===== config.mk =====
export PLATFORM = asap7
export DESIGN_NAME = time_set_loader
export DESIGN_NICKNAME = d
export VERILOG_FILES = /design/src/rtl/time_set_loader.sv
export SDC_FILE = /design/constraint.sdc
export NUM_CORES = 1
export LEC_CHECK = 0
export ABC_AREA = 1
export BUFFER_PORTS_ARGS = -buffer_cell BUFx2_ASAP7_75t_R
export CAP_MARGIN = 20
export CORE_UTILIZATION = 52
export CORNER = TC
export CTS_BUF_LIST = BUFx2_ASAP7_75t_R
export CTS_CLUSTER_DIAMETER = 40
export DETAILED_ROUTE_END_ITERATION = 6
export PLACE_DENSITY_LB_ADDON = 0.1
export SETUP_SLACK_MARGIN = 40.0
export SYNTH_ARGS = -nofsm -noshare
export SYNTH_HDL_FRONTEND = slang
export SYNTH_SLANG_ARGS = --single-unit

===== constraint.sdc =====
# times in ps, capacitances in fF
create_clock -name Clk -period 220 [get_ports Clk]
set_input_delay 11 -clock Clk [delete_from_list [all_inputs] [get_ports Clk]]
set_output_delay 11 -clock Clk [all_outputs]
set_load 0.5 [all_outputs]

===== src/rtl/time_set_loader.sv =====
// Alarm-clock time-set controller: captures HH:MM, edits each digit
// with Set/Inc buttons, then strobes LD once into the digit counters.
module time_set_loader #(
   parameter int unsigned HOUR_TENS_MAX  = 2,
   parameter int unsigned HOUR_UNITS_TOP = 3
) (
   input  logic       Clk,
   input  logic       Clr,
   input  logic       Set_Btn,
   input  logic       Inc_Btn,
   input  logic       Cancel,
   input  logic [1:0] Cur_H1,
   input  logic [3:0] Cur_H0,
   input  logic [2:0] Cur_M1,
   input  logic [3:0] Cur_M0,
   output logic       Setting,
   output logic [1:0] Edit_Sel,
   output logic       LD,
   output logic [1:0] Ld_H1,
   output logic [3:0] Ld_H0,
   output logic [2:0] Ld_M1,
   output logic [3:0] Ld_M0
);

   localparam logic [2:0] S_IDLE   = 3'd0;
   localparam logic [2:0] S_H1     = 3'd1;
   localparam logic [2:0] S_H0     = 3'd2;
   localparam logic [2:0] S_M1     = 3'd3;
   localparam logic [2:0] S_M0     = 3'd4;
   localparam logic [2:0] S_COMMIT = 3'd5;

   localparam logic [1:0] H1_MAX = 2'(HOUR_TENS_MAX);
   localparam logic [3:0] H0_TOP = 4'(HOUR_UNITS_TOP);

   logic [2:0] state_q, state_d;
   logic [1:0] h1_q, h1_d;
   logic [3:0] h0_q, h0_d;
   logic [2:0] m1_q, m1_d;
   logic [3:0] m0_q, m0_d;

   logic [1:0] h1_inc;
   logic [3:0] h0_lim;
   logic [3:0] h0_inc;
   logic [2:0] m1_inc;
   logic [3:0] m0_inc;

   // Compare against the limit before wrapping so captured illegal
   // values fall back to 0 on their first increment.
   always_comb begin
      h1_inc = (h1_q >= H1_MAX) ? 2'd0 : h1_q + 2'd1;
      h0_lim = (h1_q == H1_MAX) ? H0_TOP : 4'd9;
      h0_inc = (h0_q >= h0_lim) ? 4'd0 : h0_q + 4'd1;
      m1_inc = (m1_q >= 3'd5) ? 3'd0 : m1_q + 3'd1;
      m0_inc = (m0_q >= 4'd9) ? 4'd0 : m0_q + 4'd1;
   end

   always_comb begin
      state_d = state_q;
      h1_d    = h1_q;
      h0_d    = h0_q;
      m1_d    = m1_q;
      m0_d    = m0_q;
      unique case (state_q)
         S_IDLE: begin
            if (Set_Btn) begin
               h1_d    = Cur_H1;
               h0_d    = Cur_H0;
               m1_d    = Cur_M1;
               m0_d    = Cur_M0;
               state_d = S_H1;
            end
         end
         S_H1: begin
            if (Cancel) begin
               state_d = S_IDLE;
            end else if (Set_Btn) begin
               state_d = S_H0;
            end else if (Inc_Btn) begin
               h1_d = h1_inc;
               // Keep the shadow hour legal when entering the top decade
               if (h1_inc == H1_MAX && h0_q > H0_TOP) begin
                  h0_d = 4'd0;
               end
            end
         end
         S_H0: begin
            if (Cancel) begin
               state_d = S_IDLE;
            end else if (Set_Btn) begin
               state_d = S_M1;
            end else if (Inc_Btn) begin
               h0_d = h0_inc;
            end
         end
         S_M1: begin
            if (Cancel) begin
               state_d = S_IDLE;
            end else if (Set_Btn) begin
               state_d = S_M0;
            end else if (Inc_Btn) begin
               m1_d = m1_inc;
            end
         end
         S_M0: begin
            if (Cancel) begin
               state_d = S_IDLE;
            end else if (Set_Btn) begin
               state_d = S_COMMIT;
            end else if (Inc_Btn) begin
               m0_d = m0_inc;
            end
         end
         S_COMMIT: state_d = S_IDLE;
         default:  state_d = S_IDLE;
      endcase
   end

   always_ff @(posedge Clk) begin
      if (Clr) begin
         state_q <= S_IDLE;
         h1_q    <= '0;
         h0_q    <= '0;
         m1_q    <= '0;
         m0_q    <= '0;
      end else begin
         state_q <= state_d;
         h1_q    <= h1_d;
         h0_q    <= h0_d;
         m1_q    <= m1_d;
         m0_q    <= m0_d;
      end
   end

   always_comb begin
      Edit_Sel = 2'd0;
      unique case (state_q)
         S_H0:    Edit_Sel = 2'd1;
         S_M1:    Edit_Sel = 2'd2;
         S_M0:    Edit_Sel = 2'd3;
         default: Edit_Sel = 2'd0;
      endcase
   end

   assign Setting = (state_q != S_IDLE);
   assign LD      = (state_q == S_COMMIT);
   assign Ld_H1   = h1_q;
   assign Ld_H0   = h0_q;
   assign Ld_M1   = m1_q;
   assign Ld_M0   = m0_q;

endmodule


* After elaboration in Yosys (flattened, before gate mapping) *
Index checks and enable logic that the tools add are counted.

storage, ports and cells
  word-level logic and storage cells = 91
  bits of input ports = 18
  register bits = 16

cells by class
  $lt $le $gt $ge = 5
  $add $sub $neg = 4
  multiplexer cells = 40
  reduce and logical (&&, ||, !) cells = 12
  equal/unequal tests = 25

operators with widths
  cell                                                                    count
  4-bit 2-to-1 mux                                                        15
  3-bit 2-to-1 mux                                                        14
  2-bit != test (second input constant)                                   14
  5-bit AND reduction                                                     4
  3-bit one-hot mux with 5 select lines                                   1
  3-bit != test (second input constant)                                   4
  4-bit one-hot mux with 3 select lines                                   1
  2-bit 2-to-1 mux                                                        5
  9-bit AND reduction                                                     1
  4-bit by 1-bit adder with 4-bit output (second input constant)          2
  4-bit one-hot mux with 2 select lines                                   1
  3-bit by 2-bit equality test with 1-bit output (second input constant)  2
  3-bit equality test (second input constant)                             2
  2-bit one-hot mux with 3 select lines                                   1
  3-bit one-hot mux with 2 select lines                                   1
  2-bit nonzero test                                                      3
  3-bit nonzero test                                                      2
  2-bit equality test (second input constant)                             2
  4-bit greater-or-equal comparator                                       1
  4-bit greater-or-equal comparator (second input constant)               1
  4-bit by 2-bit > comparator with 1-bit output (second input constant)   1
  2-bit one-hot mux with 2 select lines                                   1
  3-bit by 1-bit adder with 3-bit output (second input constant)          1
  3-bit by 1-bit equality test with 1-bit output (second input constant)  1
  other kinds (5)                                                         5

* Logic depth before layout (Yosys ltp) *
Gate-level depths: netlist of the first run.

  depth after elaboration = 9
  depth in mapped cells = 9
  gate-level depth less buffers = 8

* Least setup slack after synthesis of the first run *
OpenSTA, ideal clock, no wires.

  path kind = flip-flop to flip-flop
  start = register state_q[0]
  end = register m0_q[1] (netlist: Ld_M0[1])
  stages on the path, launching flop included = 9
  path buffers = 1
  arrival time = 206.5 ps
  path slack = -5.4 ps
  path through = DFFHQNx1 BUFx6f NAND2x2 INVx3 NAND2x2 NOR2x2 NOR2x2 NOR2x1 NOR2x2

between the ends
  word-level cells in the longest chain between the ends = 3
  elaborated cells between the ends (all ways) = 9
  classes of those cells = 5 x eq/ne; 1 x mux; 3 x reduce/logical

ends and longest elaborated chain
  element                                                                      RTL line  text
  start: declaration                                                           35        logic [2:0] state_q, state_d;
  start signal: assignment                                                     126       state_q <= state_d;
  3-bit equality test / 3-bit logical NOT (equally long branches)              63        unique case (state_q)
  2-bit != test (no source line) / 2-bit nonzero test (equally long branches)  -
  5-bit AND reduction (no source line)                                         -
  end signal: assignment                                                       130       m0_q <= m0_d;
  end: declaration                                                             39        logic [3:0] m0_q, m0_d;

Parallel ways exist; a longest one is shown, timed or not.
A chain may end at the register's enable or synchronous reset.

* Worst setup path after layout of the first run *
  start = register state_q[1]
  end = register m0_q[0] (netlist: Ld_M0[0])

Same word-level chain as after synthesis.

==> impl_metrics.yaml, run 1 <==
run_status:
  run_status: "finished, violations left"
  violations: "negative setup slack"
place:
  gp_congestion: 0.533
  io_buffer_count: 34
  hpwlAfterDp_um: 352
  post_dp_cell_area_um2: 27.1
drt:
  drt.antenna.violating_nets: 0
  drt_iter0_markers: 2
  drc: 0
  vias: 1777
  wirelength_um: 451
  wire_per_inst_um: 1.49
  viasPerCell: 5.88
  dr.pass1.iters: 2
worst_setup_path:
  endpoint_kind: "flop"
  worstReg2RegEnd: "Ld_M0[0]"
  r2r_setup_slack_ps: -17
  path_class: "flop to flop"
  crit_fanout: 7
  start_kind: "flop"
  r2r_cells: 9
  r2r_start: "state_q[1]"
  required_ps: 254
  arrival_ps: 271
clock_tree:
  clock_latency_ps: 45
  cts_buffer_depth: 2
  cts-root-buf: "BUFx2"
  cts_tree: "built"
  htreeDepth: 1
  clk_pin_slew_ps: 29
  clkSinkCount: 16
  cts_made_buffers: 3
floorplan:
  core_um2: 39.6
  initial_core_util_pct: 54.6
  fp.dieArea_um2: 71.3
  chipHeight_um: 8.45
  num_rows: 23
  die_w_um: 8.45
  io_pins: 35
cells_and_area:
  nets: 276
  post-route-util_pct: 74.8
  final_area_um2: 29.6
  fill_cells: 223
  diodes: 0
  drive_above_1_share_pct: 49.2
  synthToLayoutAreaGrowth_pct: 36.9
synthesis:
  synth_largest_area_cell: "DFFHQNx1"
  yosys_register_bits: 16
  synth_cells: 185
  synth_nets: 203
  synth_cell_types: 27
  ys_seq_area_share_pct: 21.6
  synthTopCellsByArea: "DFFHQNx1 22%, NOR2x1 12%, NAND2x1 9.7%"
  yosysWarnings: 1
  syn-cell-area_um2: 21.6
  synth_top_area_share_pct: 21.6
  syn_area_per_cell_um2: 0.117
sta:
  maxSlewViolCount: 0
  rsz0062_at_grt: "true"
  holdWs_ps: 1.69
  worst_pin_slew_ps: 113
  layout_worst_path_cycle_share_pct: 108
  fin_crit_ps: 237
  hold_viol: 0
  fin_ws_ps: -16.8
  skew_ps: 3.53
  relSlewSlack_pct: 64.7
  fmax_mhz: 4220
  setup_violations: 17
global_routing:
  overflow: 0
  grt_pass1_vias: 1766
  grt_pass1_wl_um: 742
  grt_use_total_pct: 8.30
  grt_max_degree: 10
pwr:
  p_per_area_mw_per_mm2: 12600
  ir_worst_vdd_uv: 4170
  power.total_w: 0.000372
  p_leak_nw: 27.4
flow_run:
  maxCapViolations: 0
worst_hold_path:
  min_to: "state_q[0]"
  min_path_type: "primary input to flop"
  hold_start: "Set_Btn"
  holdPathStages: 3
cell type report:
type / instances / area, um^2 / area share [%]
clock buffers: 3 / 0.219 / 0.739
inverters: 27 / 1.46 / 4.93
multi-input cells: 137 / 15.4 / 52.0
flip-flops and latches: 16 / 4.67 / 15.8
well taps: 46 / 1.34 / 4.53
repair buffers: 73 / 6.52 / 22.0
cell usage in the layout, fill, tap and decap left out, types with 2 or more instances in the layout:
cell type	Yosys	routed
INVx3	4	4
NOR2x1	30	29
NAND3x2	2	2
BUFx3	1	29
OR3x1	3	2
AOI21x1	10	10
NAND2x2	4	8
INVx2	6	8
NAND3x1	6	6
BUFx6f	3	10
AO21x1	8	8
AND3x1	3	2
XOR2x2	3	3
AND2x2	5	5
NOR2x2	7	8
BUFx2	1	36
OAI22x1	3	3
NAND2x1	24	20
OA21x2	3	3
INVx1	17	14
OAI21x1	18	18
AO21x2	4	4
DFFHQNx1	16	16
state kept, by name, summed over array words and instances, names as in the netlist:
signal,cells
Ld_H0,4
Ld_M0,4
Ld_M1,3
state_q,3
Ld_H1,2
what timing repair did:
item	4_1_cts	5_1_grt
hold buffers	2	0
endpoints found under the setup margin	22	22
endpoints found under the hold margin	2	0
setup buffers	14	3
resized for setup	15	2
pin swaps	14	4
critical path: stages, from the launching register on:
cell and delay (ps):
DFFHQNx1 60, BUFx6f 24, NAND2x2 13, INVx3 13
NAND2x2 12, BUFx6f 21, NOR2x2 18, NOR2x2 21
AO21x2 32, NOR2x2 10
per-stage QoR:
step | worst slack (ps) | setup TNS, ps | std cells
CTS | -9.95 | -98.0 | 299
global route | -21.9 | -270 | 302
floorplan | -3.08 | -12.3 | 185
global placement | 0.339 | 0 | 280
detailed placement | -3.34 | -18.3 | 280
finish | -16.8 | -154 | 302
logic make-up (layout without fill, tap and decap cells):
family                    after synthesis  after routing  synth area share [%]
AOI/OAI and AO/OA                      49             49                  25.7
DFF                                    16             16                  21.6
buffers and inverters                  32            103                  9.18
and+or+nand+nor                        85             85                  41.3
xor gates and xnor gates                3              3                  2.23
power by group:
part | switching [W] | leakage (nW) | internal (W)
sequential | 0.0000110 | 3.61 | 0.000104
combinational | 0.000114 | 23.6 | 0.000101
clock | 0.0000283 | 0.205 | 0.0000143
total | 0.000153 | 27.4 | 0.000219
metal layers:
layer / part of all wire (%) / global-route usage, % / wire length, um / up-vias
M7: 0 / 0 / 0 / -
M6: 0 / 0 / 0 / 0
M5: 4.4 / 2.58 / 20 / 0
M4: 6.2 / 2.34 / 28 / 22
M3: 51 / 18.0 / 231 / 70
M2: 38 / 17.2 / 170 / 953
M1: - / - / - / 732
worst max path at each step:
stage	startpoint	end	slack [ps]	cells past startpoint
CTS	state_q[1]	Ld_M0[0]	-10	9
finish	state_q[1]	Ld_M0[0]	-17	9
global placement	state_q[1]	Ld_M1[1]	0.3	7
detailed placement	state_q[1]	Ld_M1[2]	-3	7
floorplan	state_q[0]	Ld_M0[0]	-3	8
global route	state_q[1]	Edit_Sel[1]	-22	7
cell usage after synthesis (all sizes together):
cell and instances:
OAI21 18, AOI22 1, OR3 3, INV 27
XOR2 3, AO21 12, NAND3 8, AOI21 10
OA21 3, AOI211 1, AND3 3, OA211 1
AND2 5, NAND2 28, BUF 5, NOR2 37
OR2 1, DFFHQN 16, OAI22 3
Power figures use the tool's default switching activity.
==> inputs of run 2 (changes only) <==
Settings changed: HOLD_SLACK_MARGIN set to 6.0, MAX_ROUTING_LAYER set to M5, PLACE_DENSITY set to 0.8, PLACE_DENSITY_LB_ADDON 0.1 to unset.
==> impl_metrics.yaml, run 2 (synthesized netlist as in run 1, its figures left out) <==
floorplan:
  fp.dieArea_um2: 71.3
  chipHeight_um: 8.45
  io_pins: 35
  die_w_um: 8.45
  core_um2: 39.6
  num_rows: 23
  initial_core_util_pct: 54.6
drt:
  vias: 1834
  viasPerCell: 5.79
  drc: 0
  m4WireLength_um: 32
  route.m3.wl_um: 225
  drt.antenna.violating_nets: 0
  wirelength_um: 453
  detail_route.wirelength.m2_um: 175
  drt_iter0_markers: 14
  dr.pass1.iters: 2
  wire_per_inst_um: 1.43
sta:
  setup_tns_ps: -105
  relSlewSlack_pct: 64.5
  fmax_mhz: 4260
  fin_crit_ps: 235
  setup_violations: 14
  maxSlewViolCount: 0
  fin_ws_ps: -14.6
  skew_ps: 3.92
  rsz0062_at_grt: "true"
  worst_pin_slew_ps: 114
  hold_viol: 0
  layout_worst_path_cycle_share_pct: 107
flow_run:
  maxCapViolations: 0
cells_and_area:
  diodes: 0
  final_common_cell: "BUFx2"
  drive_above_1_share_pct: 53.1
  nets: 290
  fill_cells: 168
  post-route-util_pct: 78.9
  final_area_um2: 31.2
  synthToLayoutAreaGrowth_pct: 44.5
  final_cell_mix: "47 x BUFx2, 29 x NOR2x1, 28 x BUFx3"
pwr:
  clkPwrFrac_pct: 11.6
  intPower_w: 0.000229
  p_per_area_mw_per_mm2: 12400
  p_leak_nw: 29.5
  p_sw_share_pct: 40.8
  pwr-share-comb_pct: 58.6
  switchingPower_w: 0.000158
  ir_worst_vdd_uv: 4440
  pwr-share-seq_pct: 29.8
run_status:
  run_status: "finished, violations left"
  violations: "negative setup slack"
worst_setup_path:
  r2r_start: "state_q[1]"
  path_class: "flop to flop"
  endpoint_kind: "flop"
  required_ps: 254
  arrival_ps: 269
  start_kind: "flop"
  crit_fanout: 5
  crit_start: "state_q[1]"
clock_tree:
  clkSinkCount: 16
  clk_pin_slew_ps: 32
  cts-root-buf: "BUFx2"
  cts_tree: "built"
  cts_made_buffers: 3
  cts_buffer_depth: 2
  clock_latency_ps: 46
  htreeDepth: 1
global_routing:
  grt_use_total_pct: 10.3
  grt_pass1_vias: 1774
  grt_max_degree: 10
  grt_pass1_wl_um: 718
  overflow: 0
worst_hold_path:
  min_path_type: "primary input to flop"
  hold_start: "Cur_M0[1]"
place:
  gp_congestion: 0.546
  post_dp_cell_area_um2: 27.1
  io_buffer_count: 34
  hpwlAfterDp_um: 314
[run 2: layout make-up]
type	count	area, um^2	area share, %
multi-input combinational	137	15.6	50.0
timing repair buffer	87	7.81	25.0
sequential	16	4.67	14.9
inverter	27	1.50	4.81
tap	46	1.34	4.30
clock buffer	3	0.219	0.701
clock inverter	1	0.0583	0.187
[run 2: worst paths after layout]
path / end / slack, ps / depth (start not counted)
max: Ld_M0[2] / -15 / 9
min: Ld_M0[1] / 9 / 5
max reg2reg: Ld_M0[2] / -15 / 9
min reg2reg: Ld_M1[0] / 75 / 2
[run 2: timing repair]
action,4_1_cts,5_1_grt
endpoints found under the setup margin,22,22
endpoints found under the hold margin,13,0
setup buffers,13,7
pin swaps,24,19
hold buffers,14,0
gates resized for setup,20,10
gates cloned,0,0
[run 2: worst max-delay path, stage by stage (launching register included)]
cell and delay [ps]:
DFFHQNx1 58, BUFx6f 23, NAND2x2 11, INVx3 12, NAND2x2 12, BUFx6f 21
NOR2x2 18, NOR2x2 22, AO21x2 32, NOR2x2 10
[run 2: metrics by stage]
| step | worst slack (ps) | hold slack (ps) | total power (W) | std cells |
|---|---|---|---|---|
| after floorplan | -3.08 | 18.9 | 0.000261 | 185 |
| after global placement | -0.183 | 38.8 | 0.000308 | 279 |
| after detailed placement | -2.80 | 38.5 | 0.000309 | 279 |
| after CTS | -10.7 | 9.13 | 0.000376 | 310 |
| after global routing | -19.6 | 9.18 | 0.000401 | 317 |
| final | -14.6 | 8.82 | 0.000387 | 317 |
[run 2: power by group through the flow]
stage	combinational [W]	sequential, W	clock [W]
after floorplan	0.000141	0.000120	0
after global placement	0.000190	0.000118	0
after detailed placement	0.000191	0.000119	0
after CTS	0.000215	0.000115	0.0000454
after global routing	0.000236	0.000116	0.0000482
final	0.000227	0.000115	0.0000449
[run 2: layer usage]
layer | share of wire, % | global-route usage, %
M2 | 39 | 16.7
M3 | 50 | 17.0
M4 | 7.1 | 1.98
M5 | 4.2 | 2.58
M6 | 0 | -
M7 | 0 | -
==> inputs of run 3 (changes only) <==
Settings changed: CELL_PAD_IN_SITES_DETAIL_PLACEMENT set to 1, CELL_PAD_IN_SITES_GLOBAL_PLACEMENT set to 2, CORE_ASPECT_RATIO set to 1.4, CORE_UTILIZATION 52 to 32.
==> impl_metrics.yaml, run 3 (synthesized netlist as in run 1, its figures left out) <==
sta:
  fin_crit_ps: 236
  fmax_mhz: 4240
  rsz0062_at_grt: "true"
  relSlewSlack_pct: 65.7
  setup_tns_ps: -182
  fin_ws_ps: -15.9
  hold_viol: 0
  setup_violations: 16
  layout_worst_path_cycle_share_pct: 107
  worst_pin_slew_ps: 110
  skew_ps: 3.87
  maxSlewViolCount: 0
worst_setup_path:
  arrival_ps: 270
  r2r_start: "state_q[2]"
  crit_start: "state_q[2]"
  r2r_setup_slack_ps: -16
  max_stage_delay_ps: 73
  critical_path_depth: 7
  endpoint_kind: "flop"
  worstReg2RegEnd: "Ld_M1[0]"
  crit_chain: "BUFx3 > BUFx6f > AND3x4 > NAND2x2 > NAND2x2 > OR2x2 > AOI21x1"
  critPathTopFamily: "simple AND/OR/NAND/NOR gates"
  cp-endpoint: "Ld_M1[0]"
  slowest_stage: "DFFHQNx1"
  start_kind: "flop"
  crit_path_frequent_cell: "NAND2x2"
  path_class: "flop to flop"
  r2r_cells: 7
  path_buf_inv: 2
  required_ps: 254
  crit_fanout: 6
place:
  io_buffer_count: 34
  dp_slack_ps: -7.49
  hpwlAfterDp_um: 393
  gp_congestion: 0.565
  place_inst: 314
clock_tree:
  cts-root-buf: "BUFx2"
  cts_tree: "built"
  cts_made_buffers: 3
  clock_latency_ps: 46
  htreeDepth: 1
  clk_pin_slew_ps: 32
  cts_buffer_depth: 2
  clkSinkCount: 16
flow_run:
  maxCapViolations: 0
global_routing:
  use_m2_pct: 11.1
  grt.busiest_layer: "M3"
  overflow: 0
  grt_use_m3_pct: 15.1
  grt_max_degree: 10
  grt_pass1_vias: 1912
  grt_use_total_pct: 7.99
  grt_pass1_wl_um: 817
  grtUsagem4_pct: 1.44
drt:
  route.m3.wl_um: 286
  wire_per_inst_um: 1.41
  drt.antenna.violating_nets: 0
  dr.pass1.iters: 2
  drc: 0
  viasPerCell: 5.09
  m4WireLength_um: 18
  wirelength_um: 492
  vias: 1775
  detail_route.wirelength.m2_um: 174
  drt_iter0_markers: 21
pwr:
  power.total_w: 0.000397
  pwr-share-seq_pct: 29.1
  switchingPower_w: 0.000160
  ir_worst_vdd_uv: 2470
  p_leak_nw: 30.7
  intPower_w: 0.000237
  p_per_area_mw_per_mm2: 12200
  p_sw_share_pct: 40.2
  clkPwrFrac_pct: 11.4
  pwr-share-comb_pct: 59.5
floorplan:
  fp.dieArea_um2: 105
  io_pins: 35
  num_rows: 35
  die_w_um: 8.94
  initial_core_util_pct: 33.1
  chipHeight_um: 11.7
  core_um2: 65.3
cells_and_area:
  final_cell_mix: "43 x BUFx3, 41 x BUFx2, 29 x NOR2x1"
  final_common_cell: "BUFx3"
  synthToLayoutAreaGrowth_pct: 50.6
  layoutNonFillerInstCount: 349
  nets: 298
  post-route-util_pct: 49.8
  drive_above_1_share_pct: 54.5
  diodes: 0
worst_hold_path:
  min_path_type: "primary input to flop"
run_status:
  violations: "negative setup slack"
  run_status: "finished, violations left"
run 3: cell count changes in the layout (fill, tap and decap cells not counted), moves of 2 or more:
cell / change
BUFx2: -6
INVx5: -2
INVx3: +2
BUFx3: +15
run 3: per-layer routing:
layer / up-vias / share of wire, %
M1: 777 / -
M2: 942 / 35
M3: 40 / 58
M4: 16 / 3.7
M5: 0 / 2.6
M6: 0 / 0
M7: - / 0
run 3: per-stage QoR:
stage	hold WS, ps	instance area [um^2]
3_3_place_gp	39.0	28.6
3_5_place_dp	38.9	28.6
2_1_floorplan	18.9	21.9
5_1_grt	6.61	32.5
4_1_cts	6.26	31.6
6_report	7.03	32.5
run 3: repair_timing:
item / in CTS / in global routing
pin swaps: 19 / 11
hold endpoints to repair: 11 / 0
setup endpoints to repair: 22 / 25
gates resized for setup: 16 / 13
hold buffers: 11 / 0
setup buffers: 14 / 6
run 3: cell type report:
type                            instances  area (um^2)
Clock buffer                            3        0.219
Clock inverter                          1       0.0583
Fill cell                             503         32.8
Inverter                               27         1.46
Multi-Input combinational cell        137         15.6
Sequential cell                        16         4.67
Tap cell                               70         2.04
Timing Repair Buffer                   95         8.54
run 3: worst min-delay path by stage:
stage              start       end  slack [ps]  cells past startpoint
5_1_grt        Cur_H1[1]  Ld_H1[1]           7                      4
3_5_place_dp   Cur_M1[1]  Ld_M1[1]          39                      3
3_3_place_gp   Cur_M1[1]  Ld_M1[1]          39                      3
4_1_cts        Cur_H1[1]  Ld_H1[1]           6                      4
2_1_floorplan  Cur_M1[1]  Ld_M1[1]          19                      2
6_report       Cur_H1[1]  Ld_H1[1]           7                      4
run 3: power by group through the flow:
stage	registers (W)	clock network, W	logic [W]
after global routing	0.000116	0.0000498	0.000249
after detailed placement	0.000119	0	0.000200
final	0.000115	0.0000451	0.000236
after CTS	0.000115	0.0000466	0.000226
after global placement	0.000119	0	0.000199
after floorplan	0.000120	0	0.000141
run 3: worst register-to-register path: cells and delay by family, from the launching register on:
family,cells,stage delay [ps]
AO/OA/AOI/OAI,1,11
buffers and inverters,2,52
flip-flops,1,73
AND/OR/NAND/NOR,4,87
